**src/rtl/regfile_bist_seq_if.sv**
```systemverilog
// Register-file bus between the BIST sequencer and the 32x32 2R/1W register file.
//   master : sequencer side, drives write port and both read addresses
//   slave  : register-file side, returns combinational read data
// Signals:
//   W_Addr, W_Data, Write_Reg  write port
//   R_Addr_A, R_Addr_B         read port addresses
//   R_Data_A, R_Data_B         read port data (combinational in the register file)
interface regfile_bist_seq_if #(
   parameter int ADDR_W = 5,
   parameter int DATA_W = 32
);
   logic [ADDR_W-1:0] W_Addr;
   logic [DATA_W-1:0] W_Data;
   logic              Write_Reg;
   logic [ADDR_W-1:0] R_Addr_A;
   logic [ADDR_W-1:0] R_Addr_B;
   logic [DATA_W-1:0] R_Data_A;
   logic [DATA_W-1:0] R_Data_B;

   modport master (
      output W_Addr, W_Data, Write_Reg, R_Addr_A, R_Addr_B,
      input  R_Data_A, R_Data_B
   );

   modport slave (
      input  W_Addr, W_Data, Write_Reg, R_Addr_A, R_Addr_B,
      output R_Data_A, R_Data_B
   );
endinterface

```
**src/rtl/regfile_bist_seq.sv**
```systemverilog
// Built-in self test sequencer for the 2R/1W register file.
// On start it writes pat(a) = SEED + a*STEP to every entry, then reads every
// entry back on both ports (A ascending, B descending) and compares.
// Ports:
//   clk        rising-edge clock
//   Reset      asynchronous active-low reset
//   start      begin a run; honoured only in IDLE or DONE
//   busy       high while writing or reading
//   done       high in DONE
//   pass       valid with done; 1 = no mismatch seen
//   err_addr   address of the first mismatch of the run (0 if none)
//   err_count  number of mismatching port reads
//   rf         register-file bus (master side)
//
// state   | meaning
// S_IDLE  | waiting for start after reset
// S_WRITE | writing pat(cnt) to entry cnt
// S_READ  | port A reads cnt, port B reads DEPTH-1-cnt, both compared
// S_DONE  | results held until the next start
module regfile_bist_seq #(
   parameter int                 ADDR_W = 5,
   parameter int                 DATA_W = 32,
   parameter logic [DATA_W-1:0]  SEED   = 32'h1234_5678,
   parameter logic [DATA_W-1:0]  STEP   = 32'h0001_0001
) (
   input  logic                clk,
   input  logic                Reset,
   input  logic                start,
   output logic                busy,
   output logic                done,
   output logic                pass,
   output logic [ADDR_W-1:0]   err_addr,
   output logic [ADDR_W+1:0]   err_count,
   regfile_bist_seq_if.master  rf
);

   localparam logic [ADDR_W-1:0] LAST     = '1;
   localparam logic [ADDR_W-1:0] ONE      = ADDR_W'(1);
   localparam logic [DATA_W-1:0] PAT_LAST = SEED + DATA_W'(2**ADDR_W - 1) * STEP;

   typedef enum logic [1:0] {S_IDLE, S_WRITE, S_READ, S_DONE} state_t;

   state_t            state;
   logic [ADDR_W-1:0] cnt;
   // Running patterns: pat_a tracks pat(cnt), pat_b tracks pat(DEPTH-1-cnt),
   // so no multiplier is needed.
   logic [DATA_W-1:0] pat_a;
   logic [DATA_W-1:0] pat_b;

   logic              a_fail;
   logic              b_fail;
   logic [ADDR_W+1:0] err_next;

   always_comb begin
      a_fail   = (rf.R_Data_A != pat_a);
      b_fail   = (rf.R_Data_B != pat_b);
      err_next = err_count + (ADDR_W+2)'(a_fail) + (ADDR_W+2)'(b_fail);
   end

   always_ff @(posedge clk or negedge Reset) begin
      if (!Reset) begin
         state        <= S_IDLE;
         cnt          <= '0;
         pat_a        <= '0;
         pat_b        <= '0;
         busy         <= 1'b0;
         done         <= 1'b0;
         pass         <= 1'b0;
         err_addr     <= '0;
         err_count    <= '0;
         rf.Write_Reg <= 1'b0;
         rf.W_Addr    <= '0;
         rf.W_Data    <= '0;
         rf.R_Addr_A  <= '0;
         rf.R_Addr_B  <= '0;
      end else begin
         case (state)
            S_IDLE, S_DONE: begin
               if (start) begin
                  state        <= S_WRITE;
                  cnt          <= '0;
                  pat_a        <= SEED;
                  busy         <= 1'b1;
                  done         <= 1'b0;
                  pass         <= 1'b0;
                  err_addr     <= '0;
                  err_count    <= '0;
                  rf.Write_Reg <= 1'b1;
                  rf.W_Addr    <= '0;
                  rf.W_Data    <= SEED;
               end
            end

            S_WRITE: begin
               if (cnt == LAST) begin
                  state        <= S_READ;
                  cnt          <= '0;
                  pat_a        <= SEED;
                  pat_b        <= PAT_LAST;
                  rf.Write_Reg <= 1'b0;
                  rf.W_Addr    <= '0;
                  rf.W_Data    <= '0;
                  rf.R_Addr_A  <= '0;
                  rf.R_Addr_B  <= LAST;
               end else begin
                  cnt       <= cnt + ONE;
                  pat_a     <= pat_a + STEP;
                  rf.W_Addr <= cnt + ONE;
                  rf.W_Data <= pat_a + STEP;
               end
            end

            S_READ: begin
               err_count <= err_next;
               // err_count still zero means no mismatch yet in this run;
               // port A has priority when both fail together.
               if (err_count == '0) begin
                  if (a_fail) begin
                     err_addr <= cnt;
                  end else if (b_fail) begin
                     err_addr <= LAST - cnt;
                  end
               end
               if (cnt == LAST) begin
                  state       <= S_DONE;
                  cnt         <= '0;
                  busy        <= 1'b0;
                  done        <= 1'b1;
                  pass        <= (err_next == '0);
                  rf.R_Addr_A <= '0;
                  rf.R_Addr_B <= '0;
               end else begin
                  cnt         <= cnt + ONE;
                  pat_a       <= pat_a + STEP;
                  pat_b       <= pat_b - STEP;
                  rf.R_Addr_A <= cnt + ONE;
                  rf.R_Addr_B <= LAST - cnt - ONE;
               end
            end

            default: state <= S_IDLE;
         endcase
      end
   end

endmodule

```
**src/flat_wrapper.sv**
```systemverilog
// flat-port wrapper written by rule: the top's interface ports become plain ports
module regfile_bist_seq_flat 
#(
   parameter int                 ADDR_W = 5,
   parameter int                 DATA_W = 32,
   parameter logic [DATA_W-1:0]  SEED   = 32'h1234_5678,
   parameter logic [DATA_W-1:0]  STEP   = 32'h0001_0001
)
  (clk, Reset, start, busy, done, pass, err_addr, err_count, rf_W_Addr, rf_W_Data, rf_Write_Reg, rf_R_Addr_A, rf_R_Addr_B, rf_R_Data_A, rf_R_Data_B);
  regfile_bist_seq_if #(.ADDR_W(ADDR_W), .DATA_W(DATA_W)) rf_i ();
  input  logic clk;
  input  logic Reset;
  input  logic start;
  output logic busy;
  output logic done;
  output logic pass;
  output logic [ADDR_W-1:0] err_addr;
  output logic [ADDR_W+1:0] err_count;
  output wire logic [$bits(rf_i.W_Addr)-1:0] rf_W_Addr;
  output wire logic [$bits(rf_i.W_Data)-1:0] rf_W_Data;
  output wire logic [$bits(rf_i.Write_Reg)-1:0] rf_Write_Reg;
  output wire logic [$bits(rf_i.R_Addr_A)-1:0] rf_R_Addr_A;
  output wire logic [$bits(rf_i.R_Addr_B)-1:0] rf_R_Addr_B;
  input wire logic [$bits(rf_i.R_Data_A)-1:0] rf_R_Data_A;
  input wire logic [$bits(rf_i.R_Data_B)-1:0] rf_R_Data_B;
  assign rf_W_Addr = rf_i.W_Addr;
  assign rf_W_Data = rf_i.W_Data;
  assign rf_Write_Reg = rf_i.Write_Reg;
  assign rf_R_Addr_A = rf_i.R_Addr_A;
  assign rf_R_Addr_B = rf_i.R_Addr_B;
  assign rf_i.R_Data_A = rf_R_Data_A;
  assign rf_i.R_Data_B = rf_R_Data_B;
  regfile_bist_seq #(.ADDR_W(ADDR_W), .DATA_W(DATA_W), .SEED(SEED), .STEP(STEP)) u_core (.clk(clk), .Reset(Reset), .start(start), .busy(busy), .done(done), .pass(pass), .err_addr(err_addr), .err_count(err_count), .rf(rf_i));
endmodule
```
**config.mk**
```make
export PLATFORM = ihp-sg13g2
export DESIGN_NAME = regfile_bist_seq_flat
export DESIGN_NICKNAME = d
export VERILOG_FILES = /design/src/rtl/regfile_bist_seq_if.sv /design/src/rtl/regfile_bist_seq.sv /design/src/flat_wrapper.sv
export SDC_FILE = /design/constraint.sdc
export NUM_CORES = 1
export LEC_CHECK = 0
export ABC_AREA = 1
export ABC_CLOCK_PERIOD_IN_PS = 4850
export BUFFER_PORTS_ARGS = -buffer_cell sg13g2_buf_2
export CAP_MARGIN = 25
export CORE_MARGIN = 17
export CORE_UTILIZATION = 61
export DETAILED_ROUTE_END_ITERATION = 8
export PLACE_DENSITY = 0.86
export REMOVE_ABC_BUFFERS = 1
export SLEW_MARGIN = 20
export SYNTH_ARGS = -nofsm -noshare
export SYNTH_HDL_FRONTEND = slang
export SYNTH_SLANG_ARGS = --single-unit
```
**constraint.sdc**
```tcl
create_clock -name clk -period 4.85 [get_ports clk]
set_input_delay 0.2425 -clock clk [delete_from_list [all_inputs] [get_ports clk]]
set_output_delay 0.2425 -clock clk [all_outputs]
set_load 0.05 [all_outputs]
```
==> flow_summary.yaml, run 1 <==
run_status:
  status: "finished with violations"
  violations: "max-fanout violations"
critical_path:
  cp-end-kind: "register"
  crit_fanout: 7
  cpMostUsedCell: "nor3_2"
  crit_path_start_kind: "register"
  cp_data_arrival_time_ps: 3060
  cp_slowest_cell: "nand4_1"
  r2r-start: "u_core.pat_a[0]"
  path_class: "reg -> reg"
  r2r_end: "u_core.pat_a[31]"
  r2r_slack_ps: 2030
  crit_path_cell_trace: "nand2_2 -> nor3_2 -> nand4_1 -> nor3_2 -> nand4_1 -> nor3_2 -> nand3_1 -> nand2_2 -> nand4_1 -> nor3_2 -> nand3_1 -> nand2b_2 -> nand3_1 -> nand2_1"
  rr_worst_depth: 14
  critPathRequiredTime_ps: 5090
  critPathMaxStageDelay_ps: 280
routing:
  metal2_length_um: 13800
  wl_metal4_um: 1480
  drtAntennaViolNets: 0
  post_drt_wl_per_cell_um: 26.6
  first_pass_iters: 5
  wl_metal3_um: 11900
  routed_wl_um: 27200
  drt_first_iter_violations: 443
  drcViolationCount: 0
  vias_per_cell: 6.07
  vias: 6224
yosys:
  ys.flop_type: "dfrbpq_1"
  ys_seq_elements: 134
  synthTopCellsByArea: "dfrbpq_1, xnor2_1, nand2_1, o21ai_1, inv_1"
  synthTopCellsByCount: "nand2_1, dfrbpq_1, inv_1, o21ai_1, xnor2_1"
  synth_xor_area_share_pct: 10.1
  netlist-cell-type-count: 29
  yosysTopAreaCellShare_pct: 52.1
  seq_area_frac_synth_pct: 52.1
  syn-cell-area_sq_mm: 0.0126
  synth_area_leader_cell: "dfrbpq_1"
  synthCells: 818
  yosysWarnings: 1
  synth_simple_gate_area_share_pct: 18.7
  synth.area.mux_share_pct: 0
  synth_most_common_cell: "nand2_1"
  synth_comb_area_leader: "simple AND/OR/NAND/NOR gates"
  synth_compound_area_share_pct: 11.6
  synth.avg_cell_area_sq_um: 15.4
timing:
  final.setup.tns_ps: 0
  skew_ps: 6.62
  holdWs_ps: 54.7
  period_minus_slack_ps: 2820
  relSlewSlack_pct: 79.5
  finalMaxSlewViolations: 0
  fin_crit_sh_pct: 58.2
  setup_ws_ps: 2030
  tightest_slew_ps: 513
  drv_fanout: 1
  rsz0062_at_grt: "no"
  hold_viol: 0
  finalSetupViolCount: 0
  timing.fmax_mhz: 354
place:
  gp_congestion: 0.546
  dp_slack_ps: 2080
  io_buffers: 129
  placed_cell_area_sq_mm: 0.0139
  hpwl_um: 20300
  dp_cells: 970
die:
  fp.dieArea_sq_mm: 0.0316
  io-pin-count: 130
  die_w_um: 178
  die_y_um: 178
  start_util_pct: 63.0
  n_tap_cell: 0
  core_area_sq_mm: 0.0200
  rows: 37
final_layout:
  nFillCells: 802
  drive_above_1_share_pct: 18.9
  final_nets: 1088
  postLayoutCoreUtil_pct: 77.2
  instances_no_fill: 1025
  area_growth_pct: 22.5
  design_area_sq_mm: 0.0154
  diodes: 0
hold_path:
  holdPathStages: 2
  hp-class: "in -> reg"
  holdPathEnd: "u_core.state[1]"
  min_from: "start"
cts:
  clk_latency_ps: 360
  cts-hold-fix-buffers: 0
  cts_tree: "done"
  cts_resized: 0
  postCtsSetupRepairBufs: 0
  root_buffer: "buf_8"
  cts.sinks: 134
  clkTransAtPathRegs_ps: 20
  cts_buffers: 49
  clockBufferDepth: 3
  htree_num_levels: 5
global_route:
  antenna_found_initial: 0
  grt_max_degree: 17
  grt_pass1_wl_um: 41900
  first_global_vias: 6269
  grt-ovfl-total: 0
  track_usage_pct: 11.6
flow_run:
  cap_violations: 0
power:
  p_per_area_mw_per_mm2: 297
  peakVddDrop_mv: 5.36
  leakage_nw: 409
  power_mw: 4.59
-- final cells by class --
type	count	area, sq um	area share [%]
Sequential cell	134	6560	42.5
Clock buffer	49	1500	9.74
Clock inverter	6	32.7	0.212
Timing Repair Buffer	175	1500	9.74
Inverter	133	738	4.78
Multi-Input combinational cell	528	5100	33.0
-- metal layers --
layer	track usage [%]	up-vias	part of all wire, %
Metal5	0	-	0
Metal4	0.0999	0	5.4
Metal3	18.0	251	44
Metal2	29.6	2809	51
Metal1	-	3164	-
-- registers in the layout (all words and copies together) (netlist names), 7 cells and up --
signal and flops:
u_core.err_count 7, u_core.pat_b 32, u_core.rf.W_Data 32, u_core.pat_a 32
-- how the worst max path moves through the flow --
stage | from | end | slack, ps | cells past startpoint
floorplan | u_core.state[0] | u_core.pat_b[15] | 2290 | 22
global placement | u_core.pat_a[0] | u_core.rf.W_Data[28] | 2310 | 15
detailed placement | u_core.pat_a[0] | u_core.rf.W_Data[31] | 2080 | 14
CTS | u_core.pat_a[0] | u_core.pat_a[31] | 2070 | 14
global route | u_core.pat_a[0] | u_core.rf.W_Data[28] | 1730 | 15
finish | u_core.pat_a[0] | u_core.pat_a[31] | 2030 | 14
-- report_power, final --
group          internal [mW]  switching [mW]
Sequential              1.91           0.169
Clock                  0.979           0.409
Combinational          0.348           0.769
-- kinds of logic after synthesis --
| logic type | count (synthesis) |
|---|---|
| flops | 134 |
| compound gates | 154 |
| buf+inv | 156 |
| xor+xnor | 88 |
| simple gates | 286 |
-- critical path, delay by kind of cell, from the launching register on --
| family | cells | cell delay, ps |
|---|---|---|
| flip-flops | 1 | 250 |
| AND/OR/NAND/NOR | 14 | 2440 |
-- layout by cell type (no fill, tap or decap), types with 29 or more instances in the layout --
cell and n:
o21ai_1 96, buf_2 129, buf_1 46, dfrbpq_1 134, a21oi_1 29, nand2_1 144, buf_8 33, nor2_1 48
inv_1 135, xnor2_1 86
Note: power is estimated with default switching activity, not from simulation.
==> run 2: changes to the inputs <==
--- a/config.mk
+++ b/config.mk
@@ -6,13 +6,13 @@
 export NUM_CORES = 1
 export LEC_CHECK = 0
 export ABC_AREA = 1
-export ABC_CLOCK_PERIOD_IN_PS = 4850
+export ABC_CLOCK_PERIOD_IN_PS = 2600
 export BUFFER_PORTS_ARGS = -buffer_cell sg13g2_buf_2
 export CAP_MARGIN = 25
 export CORE_MARGIN = 17
-export CORE_UTILIZATION = 61
+export CORE_UTILIZATION = 57
 export DETAILED_ROUTE_END_ITERATION = 8
-export PLACE_DENSITY = 0.86
+export PLACE_DENSITY = 0.81
 export REMOVE_ABC_BUFFERS = 1
 export SLEW_MARGIN = 20
 export SYNTH_ARGS = -nofsm -noshare
==> constraint.sdc (replaced) <==
create_clock -name clk -period 2.6 [get_ports clk]
set_input_delay 0.13 -clock clk [delete_from_list [all_inputs] [get_ports clk]]
set_output_delay 0.13 -clock clk [all_outputs]
set_load 0.05 [all_outputs]
==> run 2 against run 1 <==
  * The run still ends with max-fanout violations unresolved
  * Critical path depth up 1
  * Maximum frequency up 18%
  * Clock power up 87%
  * Design area up 1.6%
  * Register-to-register slack worse by 1800 ps
  * Sequential power up 87%
  * Die area up 5.7%
  * Critical endpoint is now u_core.pat_a[30]
==> flow_summary.yaml, run 2 (synthesis gave the netlist of run 1 again) <==
timing:
  hold_viol: 0
  drv_fanout: 1
  timing.fmax_mhz: 419
  finalSetupViolCount: 0
  relSlewSlack_pct: 85.1
  skew_ps: 8.94
  tightest_slew_ps: 373
  period_minus_slack_ps: 2390
  fin_crit_sh_pct: 91.7
  finalMaxSlewViolations: 0
  final.setup.tns_ps: 0
cts:
  htree_num_levels: 5
  clkTransAtPathRegs_ps: 20
  cts_buffers: 49
  cts_tree: "done"
  clk_latency_ps: 370
  cts.sinks: 134
  clockBufferDepth: 3
  root_buffer: "buf_8"
global_route:
  metal2_usage_pct: 26.4
  track_usage_pct: 10.6
  grt-ovfl-total: 0
  grt.busiest_layer: "Metal2"
  grt_use_metal3_pct: 16.9
  first_global_vias: 6185
  antenna_found_initial: 0
  use_metal4_pct: 0.335
  grt_pass1_wl_um: 41100
  grt_max_degree: 17
power:
  p_per_area_mw_per_mm2: 544
  peakVddDrop_mv: 11.9
  leakage_nw: 471
final_layout:
  final_nets: 1116
  regArea_sq_mm: 0.00657
  multiInputGateArea_sq_mm: 0.00512
  final_common_cell: "nand2_1"
  postLayoutCoreUtil_pct: 73.6
  final_cell_mix: "nand2_1, inv_1, dfrbpq_1, buf_2, o21ai_1"
  area_growth_pct: 24.4
  design_area_sq_mm: 0.0157
  diodes: 0
  drive_above_1_share_pct: 19.1
  reg_top3: "u_core.pat_a (32), u_core.pat_b (32), u_core.rf.W_Data (32)"
  nFillCells: 928
  instances_no_fill: 1053
die:
  start_util_pct: 59.2
  n_tap_cell: 0
  rows: 38
  die_w_um: 183
  die_y_um: 183
  core_area_sq_mm: 0.0213
  fp.dieArea_sq_mm: 0.0334
  io-pin-count: 130
place:
  io_buffers: 129
  hpwl_um: 20100
  dp_cells: 977
  gp_congestion: 0.530
  placed_cell_area_sq_mm: 0.0140
routing:
  metal2_length_um: 13800
  vias_per_cell: 5.84
  first_pass_iters: 4
  drtAntennaViolNets: 0
  drt_first_iter_violations: 342
  post_drt_wl_per_cell_um: 25.5
  vias: 6150
  routed_wl_um: 26900
  wl_metal4_um: 1130
  wl_metal3_um: 11900
  drcViolationCount: 0
critical_path:
  cp-end-kind: "register"
  crit_fanout: 6
  r2r_slack_ps: 210
  path_class: "reg -> reg"
  cp_data_arrival_time_ps: 2620
  critPathMaxStageDelay_ps: 230
  crit_path_start_kind: "register"
  cp_num_buf_inv: 2
  cp_top_family: "simple AND/OR/NAND/NOR gates"
  cp_slowest_cell: "dfrbpq_1"
  cpMostUsedCell: "nor3_2"
  critPathRequiredTime_ps: 2840
  crit_path_cell_trace: "nand2_2 -> nor3_2 -> nand4_1 -> nor3_2 -> nand4_1 -> nor3_2 -> nand3_1 -> nand2_2 -> nand4_1 -> buf_2 -> nor3_2 -> buf_1 -> a21o_1 -> nand3_1 -> nand2_1"
flow_run:
  cap_violations: 0
run_status:
  violations: "max-fanout violations"
  status: "finished with violations"
hold_path:
  hp-class: "in -> async"
run 2: per-stage QoR:
stage / setup WS, ps / hold WS, ps / total power, mW
CTS: 159 / 110 / 8.53
global placement: 319 / 282 / 5.88
global route: -3.88 / 127 / 8.88
floorplan: 38.8 / 204 / 5.18
detailed placement: 207 / 283 / 5.91
finish: 215 / 127 / 8.54
run 2: worst paths after layout:
path / from / to / cells after the start
max: u_core.pat_a[1] / u_core.pat_a[30] / 15
min: Reset / u_core.rf.W_Addr[0] / 2
max reg2reg: u_core.pat_a[1] / u_core.pat_a[30] / 15
min reg2reg: u_core.rf.R_Addr_B[4] / u_core.rf.R_Addr_B[4] / 2
max in group asynchronous: Reset / u_core.rf.W_Data[24] / 4
min in group clk: rf_R_Data_A[27] / u_core.err_count[0] / 7
run 2: repair_timing:
item	CTS	global route
hold buffers	1	0
setup endpoints to repair	0	11
resized for setup	0	6
endpoints found under the hold margin	1	0
setup buffers	0	20
run 2: final cells by class:
cell class	count	area share, %
Multi-Input combinational cell	528	32.6
Inverter	133	4.71
Sequential cell	134	41.9
Clock inverter	6	0.208
Timing Repair Buffer	203	11.0
Clock buffer	49	9.59
run 2: layer usage:
| layer | vias to the layer above | share of wire, % |
|---|---|---|
| Metal5 | - | 0 |
| Metal1 | 3203 | - |
| Metal2 | 2752 | 52 |
| Metal3 | 195 | 44 |
| Metal4 | 0 | 4.2 |
run 2: power breakdown:
part           total (mW)  switching, mW  internal, mW
Clock                2.60          0.770          1.83
Sequential           3.88          0.309          3.57
Combinational        2.06           1.40         0.653
Total                8.54           2.48          6.05
==> run 3: changes to the inputs <==
--- a/config.mk
+++ b/config.mk
@@ -10,9 +10,9 @@
 export BUFFER_PORTS_ARGS = -buffer_cell sg13g2_buf_2
 export CAP_MARGIN = 25
 export CORE_MARGIN = 17
-export CORE_UTILIZATION = 57
+export CORE_UTILIZATION = 45
 export DETAILED_ROUTE_END_ITERATION = 8
-export PLACE_DENSITY = 0.81
+export PLACE_DENSITY = 0.65
 export REMOVE_ABC_BUFFERS = 1
 export SLEW_MARGIN = 20
 export SYNTH_ARGS = -nofsm -noshare
==> run 3 against run 2 <==
  * Sequential power hardly changed
  * Critical endpoint is now u_core.pat_a[26]
  * Highest routed layer unchanged
  * Largest power group unchanged
  * Non-clock buffer count down 1
  * The flow still finishes with violations (max-fanout violations)
  * Register-to-register slack got worse by 20 ps
  * Total power is 0.23% lower
  * Core utilization fell by 16 points
  * Critical path depth stayed put
  * Clock power hardly changed
==> flow_summary.yaml, run 3 (synthesis gave the netlist of run 1 again) <==
critical_path:
  crit_fanout: 6
  r2r_end: "u_core.pat_a[26]"
  cpMostUsedCell: "nor3_2"
  crit_path_cell_trace: "nand2_2 -> nor3_2 -> nand4_1 -> nor3_2 -> nand4_1 -> nor3_2 -> nand3_1 -> nand2_2 -> nand4_1 -> nor3_2 -> buf_1 -> buf_1 -> nor2_1 -> nand2_1 -> o21ai_1"
  cp_slowest_cell: "dfrbpq_1"
  cp_data_arrival_time_ps: 2620
  rr_worst_depth: 15
  cp-end-kind: "register"
  critPathRequiredTime_ps: 2820
  critPathMaxStageDelay_ps: 260
  r2r_slack_ps: 200
  critical_path.startpoint: "u_core.pat_a[0]"
  path_class: "reg -> reg"
  r2r-start: "u_core.pat_a[0]"
  crit_path_start_kind: "register"
routing:
  metal2_length_um: 13600
  post_drt_wl_per_cell_um: 25.7
  drt_first_iter_violations: 253
  wl_metal4_um: 412
  drtAntennaViolNets: 0
  first_pass_iters: 4
  routed_wl_um: 27100
  vias_per_cell: 5.77
  drcViolationCount: 0
  wl_metal3_um: 13000
  vias: 6068
die:
  die_w_um: 201
  fp.dieArea_sq_mm: 0.0406
  n_tap_cell: 0
  start_util_pct: 46.4
  rows: 43
  io-pin-count: 130
  die_y_um: 201
  core_area_sq_mm: 0.0272
timing:
  tightest_slew_ps: 402
  finalMaxSlewViolations: 0
  fin_crit_sh_pct: 92.4
  period_minus_slack_ps: 2400
  timing.fmax_mhz: 416
  drv_fanout: 1
  setup_ws_ps: 198
  hold_viol: 0
  skew_ps: 8.68
  finalSetupViolCount: 0
  relSlewSlack_pct: 84.0
cts:
  clockBufferDepth: 3
  cts_tree: "done"
  clk_latency_ps: 370
  clkTransAtPathRegs_ps: 20
  htree_num_levels: 5
  root_buffer: "buf_8"
  cts.sinks: 134
  cts_buffers: 49
final_layout:
  final_cell_mix: "nand2_1, inv_1, dfrbpq_1, buf_2, o21ai_1"
  drive_above_1_share_pct: 18.7
  final_common_cell: "nand2_1"
  instances_no_fill: 1052
  area_growth_pct: 24.2
  diodes: 0
  reg_top3: "u_core.pat_a (32), u_core.pat_b (32), u_core.rf.W_Data (32)"
  final_nets: 1115
flow_run:
  cap_violations: 0
power:
  power_mw: 8.52
  peakVddDrop_mv: 11.3
  combPwrFrac_pct: 24.0
  p_int_mw: 6.05
  seqPwrFrac_pct: 45.7
  leakage_nw: 811
  switching_power_mw: 2.46
  p_per_area_mw_per_mm2: 544
  sw_frac_of_total_pct: 28.9
  pwr-share-clk_pct: 30.3
global_route:
  grt.busiest_layer: "Metal2"
  grt_use_metal3_pct: 15.6
  use_metal4_pct: 0
  grt_max_degree: 17
  first_global_vias: 6303
  metal2_usage_pct: 20.5
  antenna_found_initial: 0
  grt_pass1_wl_um: 41000
  track_usage_pct: 8.93
  grt-ovfl-total: 0
place:
  hpwl_um: 21300
  dp_slack_ps: 157
  io_buffers: 129
  gp_congestion: 0.543
  dp_cells: 977
run_status:
  violations: "max-fanout violations"
  status: "finished with violations"
hold_path:
  hp-class: "in -> async"
==> run 3: cell count changes in the layout (fill, tap and decap cells not counted) <==
cell / before / now
nand2_2: 4 / 3
nor2_2: 5 / 4
dfrbpq_2: 2 / 1
nor2_1: 47 / 48
dfrbpq_1: 132 / 133
nand2_1: 143 / 144
buf_2: 130 / 129
==> run 3: metrics by stage <==
stage | utilization [%] | area, sq um | TNS, ps | hold WS [ps]
3_5_place_dp | 51.4 | 14000 | 0 | 284
4_1_cts | 57.1 | 15500 | 0 | 167
5_1_grt | 57.7 | 15700 | -43.9 | 174
2_1_floorplan | - | 12400 | 0 | 204
3_3_place_gp | 51.4 | 14000 | 0 | 279
6_report | 57.7 | 15700 | 0 | 174
==> run 3: area by class of cell <==
cell class / count / area (sq um)
Fill cell: 1507 / 11500
Sequential cell: 134 / 6570
Multi-Input combinational cell: 528 / 5110
Timing Repair Buffer: 202 / 1710
Clock buffer: 49 / 1500
Inverter: 133 / 738
Clock inverter: 6 / 32.7
==> run 3: worst max-delay path by stage <==
stage,slack (ps),end,depth (start not counted)
CTS,160,u_core.pat_a[31],14
detailed placement,160,u_core.pat_a[31],14
floorplan,40,u_core.pat_b[15],22
global placement,270,u_core.rf.W_Data[31],14
global route,-20,u_core.rf.W_Data[31],14
finish,200,u_core.pat_a[26],15
==> run 3: layer usage <==
metal | vias up | share of wire, %
Metal2 | 2774 | 50
Metal5 | - | 0
Metal4 | 0 | 1.5
Metal3 | 68 | 48
Metal1 | 3226 | -
==> run 3: what timing repair did <==
| action | 4_1_cts | 5_1_grt |
|---|---|---|
| endpoints found under the setup margin | 0 | 12 |
| hold buffers | 1 | 0 |
| hold endpoints to repair | 1 | 0 |
| setup buffers | 0 | 19 |
| resized for setup | 0 | 3 |
==> run 3: critical path: cells and delay by family (launching register included) <==
| kind | cells | cell delay (ps) |
|---|---|---|
| compound gates | 1 | 70 |
| buf+inv | 2 | 210 |
| flops | 1 | 260 |
| simple gates | 12 | 1720 |
==> run 3: power groups by stage <==
stage / logic [mW] / registers (mW) / clock network [mW]
2_1_floorplan: 0.972 / 4.21 / 0
3_5_place_dp: 2.04 / 3.91 / 0
4_1_cts: 2.06 / 3.89 / 2.60
3_3_place_gp: 2.03 / 3.90 / 0
6_report: 2.04 / 3.89 / 2.58
5_1_grt: 2.25 / 3.94 / 2.71
